**config.mk**
```make
export PLATFORM = ihp-sg13g2
export DESIGN_NAME = sync_fifo_flat
export DESIGN_NICKNAME = d
export VERILOG_FILES = /design/src/rtl/sync_fifo_if.sv /design/src/rtl/sync_fifo.sv /design/src/flat_wrapper.sv
export SDC_FILE = /design/constraint.sdc
export NUM_CORES = 1
export LEC_CHECK = 0
export BUFFER_PORTS_ARGS = -buffer_cell sg13g2_buf_2
export CORE_UTILIZATION = 59
export DETAILED_ROUTE_END_ITERATION = 6
export GPL_TIMING_DRIVEN = 0
export PLACE_DENSITY = 0.81
export SETUP_SLACK_MARGIN = 0.5
export SKIP_CTS_REPAIR_TIMING = 1
export SYNTH_ARGS = -nofsm -noshare
export SYNTH_HDL_FRONTEND = slang
export SYNTH_SLANG_ARGS = --single-unit
```
**constraint.sdc**
```tcl
create_clock -name clk -period 1.4 [get_ports clk]
set_input_delay 0.21 -clock clk [delete_from_list [all_inputs] [get_ports clk]]
set_output_delay 0.21 -clock clk [all_outputs]
set_load 0.02 [all_outputs]
```
**src/rtl/sync_fifo_if.sv**
```systemverilog
// Handshake bundle between a producer/consumer pair and sync_fifo.
// The master drives the enables and write data. The slave (the FIFO) returns data, occupancy and status.
interface sync_fifo_if #(
    parameter int DATA_WIDTH = 8,
    parameter int DEPTH      = 8
);
    localparam int ADDR_WIDTH = $clog2(DEPTH);

    logic [DATA_WIDTH-1:0] write_data;
    logic                  write_enable;
    logic                  read_enable;
    logic [DATA_WIDTH-1:0] read_data;
    logic                  full;
    logic                  empty;
    logic                  almost_full;
    logic                  almost_empty;
    logic [ADDR_WIDTH:0]   count;
    logic                  overflow;
    logic                  underflow;

    modport master (
        output write_data, write_enable, read_enable,
        input  read_data, full, empty, almost_full, almost_empty,
               count, overflow, underflow
    );

    modport slave (
        input  write_data, write_enable, read_enable,
        output read_data, full, empty, almost_full, almost_empty,
               count, overflow, underflow
    );
endinterface

```
**src/rtl/sync_fifo.sv**
```systemverilog
// Single-clock FIFO with occupancy count, almost flags and sticky error flags.
// Define SYNC_FIFO_FWFT_EN for first-word-fall-through reads; the default is registered reads.
module sync_fifo #(
    parameter int DATA_WIDTH          = 8,
    parameter int DEPTH               = 8,
    parameter int ALMOST_FULL_THRESH  = 6,
    parameter int ALMOST_EMPTY_THRESH = 2
) (
    input  logic      clk,
    input  logic      rst,
    sync_fifo_if.slave bus
);
    localparam int ADDR_WIDTH = $clog2(DEPTH);
    localparam logic [ADDR_WIDTH:0] CNT_FULL = (ADDR_WIDTH+1)'(DEPTH);
    localparam logic [ADDR_WIDTH:0] AF_TH    = (ADDR_WIDTH+1)'(ALMOST_FULL_THRESH);
    localparam logic [ADDR_WIDTH:0] AE_TH    = (ADDR_WIDTH+1)'(ALMOST_EMPTY_THRESH);

    logic [DATA_WIDTH-1:0] mem_q [DEPTH];
    logic [ADDR_WIDTH-1:0] wptr_q, wptr_d;
    logic [ADDR_WIDTH-1:0] rptr_q, rptr_d;
    logic [ADDR_WIDTH:0]   count_q, count_d;
    logic full_q, full_d, empty_q, empty_d;
    logic afull_q, afull_d, aempty_q, aempty_d;
    logic ovf_q, ovf_d, unf_q, unf_d;
    logic wr_ok, rd_ok;

    // Acceptance uses only registered flags, so a full FIFO never passes a write through
    assign wr_ok = bus.write_enable && !full_q;
    assign rd_ok = bus.read_enable  && !empty_q;

    always_comb begin
        wptr_d  = wptr_q;
        rptr_d  = rptr_q;
        count_d = count_q;
        if (wr_ok) wptr_d = wptr_q + 1'b1;
        if (rd_ok) rptr_d = rptr_q + 1'b1;
        if (wr_ok && !rd_ok)      count_d = count_q + 1'b1;
        else if (rd_ok && !wr_ok) count_d = count_q - 1'b1;
        // Flags are registered from the next count so they never glitch
        full_d   = (count_d == CNT_FULL);
        empty_d  = (count_d == '0);
        afull_d  = (count_d >= AF_TH);
        aempty_d = (count_d <= AE_TH);
        ovf_d    = ovf_q | (bus.write_enable & full_q);
        unf_d    = unf_q | (bus.read_enable & empty_q);
    end

    always_ff @(posedge clk) begin
        if (rst) begin
            wptr_q   <= '0;
            rptr_q   <= '0;
            count_q  <= '0;
            full_q   <= 1'b0;
            empty_q  <= 1'b1;
            afull_q  <= 1'b0;
            aempty_q <= 1'b1;
            ovf_q    <= 1'b0;
            unf_q    <= 1'b0;
        end else begin
            wptr_q   <= wptr_d;
            rptr_q   <= rptr_d;
            count_q  <= count_d;
            full_q   <= full_d;
            empty_q  <= empty_d;
            afull_q  <= afull_d;
            aempty_q <= aempty_d;
            ovf_q    <= ovf_d;
            unf_q    <= unf_d;
        end
    end

    // Storage is deliberately not reset; the pointers make stale entries unreachable
    always_ff @(posedge clk) begin
        if (wr_ok && !rst) mem_q[wptr_q] <= bus.write_data;
    end

`ifdef SYNC_FIFO_FWFT_EN
    assign bus.read_data = empty_q ? '0 : mem_q[rptr_q];
`else
    logic [DATA_WIDTH-1:0] rdata_q;

    always_ff @(posedge clk) begin
        if (rst)        rdata_q <= '0;
        else if (rd_ok) rdata_q <= mem_q[rptr_q];
    end

    assign bus.read_data = rdata_q;
`endif

    assign bus.count        = count_q;
    assign bus.full         = full_q;
    assign bus.empty        = empty_q;
    assign bus.almost_full  = afull_q;
    assign bus.almost_empty = aempty_q;
    assign bus.overflow     = ovf_q;
    assign bus.underflow    = unf_q;
endmodule

```
**src/flat_wrapper.sv**
```systemverilog
// flat-port wrapper written by rule: the top's interface ports become plain ports
module sync_fifo_flat 
#(
    parameter int DATA_WIDTH          = 8,
    parameter int DEPTH               = 8,
    parameter int ALMOST_FULL_THRESH  = 6,
    parameter int ALMOST_EMPTY_THRESH = 2
)
  (clk, rst, bus_write_data, bus_write_enable, bus_read_enable, bus_read_data, bus_full, bus_empty, bus_almost_full, bus_almost_empty, bus_count, bus_overflow, bus_underflow);
  sync_fifo_if #(.DATA_WIDTH(DATA_WIDTH), .DEPTH(DEPTH)) bus_i ();
  input  logic clk;
  input  logic rst;
  input wire logic [$bits(bus_i.write_data)-1:0] bus_write_data;
  input wire logic [$bits(bus_i.write_enable)-1:0] bus_write_enable;
  input wire logic [$bits(bus_i.read_enable)-1:0] bus_read_enable;
  output wire logic [$bits(bus_i.read_data)-1:0] bus_read_data;
  output wire logic [$bits(bus_i.full)-1:0] bus_full;
  output wire logic [$bits(bus_i.empty)-1:0] bus_empty;
  output wire logic [$bits(bus_i.almost_full)-1:0] bus_almost_full;
  output wire logic [$bits(bus_i.almost_empty)-1:0] bus_almost_empty;
  output wire logic [$bits(bus_i.count)-1:0] bus_count;
  output wire logic [$bits(bus_i.overflow)-1:0] bus_overflow;
  output wire logic [$bits(bus_i.underflow)-1:0] bus_underflow;
  assign bus_i.write_data = bus_write_data;
  assign bus_i.write_enable = bus_write_enable;
  assign bus_i.read_enable = bus_read_enable;
  assign bus_read_data = bus_i.read_data;
  assign bus_full = bus_i.full;
  assign bus_empty = bus_i.empty;
  assign bus_almost_full = bus_i.almost_full;
  assign bus_almost_empty = bus_i.almost_empty;
  assign bus_count = bus_i.count;
  assign bus_overflow = bus_i.overflow;
  assign bus_underflow = bus_i.underflow;
  sync_fifo #(.DATA_WIDTH(DATA_WIDTH), .DEPTH(DEPTH), .ALMOST_FULL_THRESH(ALMOST_FULL_THRESH), .ALMOST_EMPTY_THRESH(ALMOST_EMPTY_THRESH)) u_core (.clk(clk), .rst(rst), .bus(bus_i));
endmodule
```
==> reports/metrics.json <==
{
  "outcome": "finished, violations left",
  "violations": "fanout limit",
  "clk-insertion-delay-late_ns": 0.34,
  "crit_path_launch": "u_core.bus.count[2]",
  "grt_pass1_vias": 2898,
  "routed.top_layer": "Metal5",
  "count_of_cell_types_in_the_netlist": 33,
  "start_kind": "register",
  "worst_path_dominant_cell_family": "simple AND/OR/NAND/NOR gates",
  "grt_start_max_net_pins": 17,
  "power_leakage_nw": 239.7,
  "grt_overflow_total": 0,
  "postSynthAreaPerCell_um2": 22.39,
  "cp.depth": 7,
  "slew_viol_final": 0,
  "initial_core_util_pct": 60.83,
  "cts-buffers-inserted": 17,
  "num_rows": 29,
  "clockBufferDepth": 2,
  "cpPeakStageDelay_ns": 0.19,
  "grt_antenna_before_repair": 0,
  "num-nets-final": 527,
  "cts-htree-levels": 4,
  "route.detailed.drc": 0,
  "hpwlAfterDp_mm": 8.626,
  "postLayoutSetupSlackWorst_ns": 0.1729,
  "area_growth_pct": 31.68,
  "synth_ff_type": "sg13g2_dfrbpq_1",
  "yosys_warnings": 1,
  "ir_drop_mv": 5.137,
  "cts_tree": "done",
  "clk_pin_slew_worst_paths_ns": 0.04,
  "crit_buf_inv": 2,
  "maxCapViolCount": 0,
  "worst-endpoint-arrival_ns": 1.40,
  "gpl_congestion": 0.4547,
  "routedWlPerCell_um": 28.22,
  "detailroute.wirelength.metal4_um": 955,
  "fp.dieW_um": 147.4,
  "worstSetupEndpointType": "register",
  "pre_cts_slack_ns": -0.09736,
  "antennaDiodeCount": 0,
  "final_hold_viol_count": 0,
  "slew-limit-headroom_pct": 79.61,
  "post_synth_inst_count": 333,
  "route.metal3.wl_mm": 5.753,
  "route.final.wire_length_mm": 14.70,
  "reg2reg_to": "u_core.bus.empty",
  "period_needed_ns": 1.227,
  "final_min_period_over_clock_period_pct": 87.65,
  "worst_reg2reg_startpoint": "u_core.bus.count[2]",
  "global_route.usage.total_pct": 8.238,
  "first_pass_grt_wire_length_mm": 19.58,
  "viasPerCell": 5.760,
  "cts_num_sinks": 88,
  "cpMaxStageDelayCell": "sg13g2_dfrbpq_1",
  "timing.hold.ws_ns": 0.06078,
  "routedLengthmetal2_mm": 7.928,
  "critPathKind": "reg -> reg",
  "route.vias.total": 3001,
  "portion_of_the_post_synthesis_area_used_by_sequential_elements_pct": 57.81,
  "synth.ff_latch_count": 88,
  "die_y_um": 147.4,
  "worst-slew-pin-transition_ns": 0.5113,
  "design.core.area_um2": 12260,
  "worst-r2r-setup-slack_ns": 0.17,
  "fanout_violations": 1,
  "fmax_ghz": 0.8149,
  "crit_chain": "buf_2 -> buf_8 -> nand3_1 -> nor3_2 -> a21oi_2 -> mux2_2 -> a21oi_1",
  "floorplan.tapcells": 0,
  "die-area_um2": 21730,
  "pwr_density_cell_nw_per_um2": 710.3,
  "layout-drive-gt1-share_pct": 24.76,
  "drt-initial-drc-count": 180,
  "cts-root-buf": "sg13g2_buf_4",
  "hold_class": "in -> reg",
  "ios": 30,
  "ant_nets": 0,
  "synthesis.area_um2": 7457,
  "io_buffers": 28,
  "rsz0062_at_grt": "true",
  "worst_ep_required_time_ns": 1.57,
  "setup_viol_count_final": 0,
  "worst_clock_skew_ns": 0.008014,
  "path_max_fanout": 5,
  "drtPass1Iterations": 4,
  "setup.worst_path.end": "u_core.bus.empty",
  "worst-r2r-cell-count": 7
}
==> registers in the layout, indices dropped and copies added, names as in the netlist <==
| signal | cells |
|---|---|
| u_core.bus.full | 1 |
| u_core.bus.count | 4 |
| u_core.bus.underflow | 1 |
| u_core.rptr_q | 3 |
| u_core.bus.almost_full | 1 |
| u_core.bus.empty | 1 |
| u_core.bus.almost_empty | 1 |
| u_core.wptr_q | 3 |
| u_core.bus.read_data | 8 |
| u_core.mem_q | 64 |
| u_core.bus.overflow | 1 |
==> cells in the mapped netlist (2+ instances only) <==
library cell	number	share of area, %
sg13g2_o21ai_1	23	2.8
sg13g2_a221oi_1	3	0.58
sg13g2_nor3_2	4	0.88
sg13g2_nor3_1	5	0.61
sg13g2_nor2_1	19	1.8
sg13g2_a22oi_1	2	0.29
sg13g2_nor2b_1	16	1.9
sg13g2_nor2_2	2	0.29
sg13g2_xnor2_1	4	0.78
sg13g2_mux2_1	59	14
sg13g2_mux2_2	8	2.1
sg13g2_buf_1	11	1.1
sg13g2_xor2_1	5	0.97
sg13g2_a21oi_1	18	2.2
sg13g2_nand2_1	10	0.97
sg13g2_nor2b_2	2	0.34
sg13g2_dfrbpq_1	88	58
sg13g2_nand3_1	6	0.73
sg13g2_mux4_1	8	4.1
sg13g2_buf_2	4	0.49
sg13g2_inv_1	4	0.29
sg13g2_or2_1	2	0.24
sg13g2_nand2b_1	20	2.4
==> kinds of logic (layout without fill, tap and decap cells) <==
logic type / count (synthesis) / count (layout) / synth area share, %
and+or+nand+nor: 93 / 93 / 11.53
buffers and inverters: 21 / 122 / 2.360
other: 1 / 88 / 0.09732
muxes: 75 / 75 / 20.58
AOI/OAI and AO/OA: 46 / 46 / 5.863
xor gates and xnor gates: 9 / 9 / 1.752
DFF: 88 / 88 / 57.81
==> worst min-delay path by stage <==
stage / start / depth (start not counted) / endpoint
global placement: u_core.bus.read_data[4] / 2 / u_core.bus.read_data[4]
CTS: rst / 2 / u_core.wptr_q[2]
global route: rst / 3 / u_core.bus.almost_empty
floorplan: u_core.mem_q[3][1] / 1 / u_core.mem_q[3][1]
detailed placement: u_core.bus.read_data[6] / 2 / u_core.bus.read_data[6]
finish: rst / 3 / u_core.bus.almost_empty
==> power breakdown <==
group	switching, W	total [W]	internal (W)
registers	0.000157	0.00416	0.00400
logic	0.000545	0.00128	0.000730
clock network	0.000663	0.00154	0.000879
total	0.00137	0.00697	0.00561
==> layout make-up <==
cell class | instances | area, um2
clock buffers | 17 | 391.9
fillers | 433 | 2440
plain buffers | 17 | 259.5
multi-input cells | 223 | 3039
tie cells | 88 | 638.7
repair buffers | 76 | 1083
inverters | 4 | 34.47
clock inverters | 8 | 43.55
flip-flops and latches | 88 | 4329
==> placed cells by master, fill, tap and decap left out, types with 4 or more instances in the layout <==
| cell | instances |
|---|---|
| sg13g2_o21ai_1 | 23 |
| sg13g2_buf_1 | 24 |
| sg13g2_nor2b_1 | 15 |
| sg13g2_nor2_1 | 18 |
| sg13g2_nor3_2 | 8 |
| sg13g2_inv_1 | 11 |
| sg13g2_mux4_1 | 8 |
| sg13g2_buf_8 | 46 |
| sg13g2_xor2_1 | 5 |
| sg13g2_dfrbpq_1 | 78 |
| sg13g2_nand2_2 | 4 |
| sg13g2_a21oi_1 | 15 |
| sg13g2_buf_4 | 6 |
| sg13g2_nand2_1 | 7 |
| sg13g2_xnor2_1 | 4 |
| sg13g2_mux2_1 | 58 |
| sg13g2_buf_2 | 31 |
| sg13g2_mux2_2 | 9 |
| sg13g2_tiehi | 88 |
| sg13g2_nand3_1 | 6 |
| sg13g2_dfrbpq_2 | 10 |
| sg13g2_nand2b_1 | 18 |
==> worst min-delay path, cell delays in order <==
cell            delay (ns)
sg13g2_buf_16         0.06
sg13g2_inv_8          0.03
sg13g2_a21oi_2        0.06
==> routing by layer <==
metal / up-vias / global-route usage [%]
Metal5: - / 0
Metal4: 8 / 0
Metal3: 113 / 13.03
Metal2: 1344 / 20.83
Metal1: 1536 / -
==> metrics by stage <==
step           area, um2  cells  total power, W  utilization, %  setup TNS, ns
2_1_floorplan       8165    420        0.004873               -              0
3_5_place_dp        8499    459        0.005159           69.32         -2.450
5_1_grt             9820    521        0.007226           80.09              0
4_1_cts             8934    484        0.006676           72.87              0
3_3_place_gp        8419    448        0.005103           68.67         -1.568
6_report            9820    521        0.006975           80.09              0
Power figures use the tool's default switching activity.
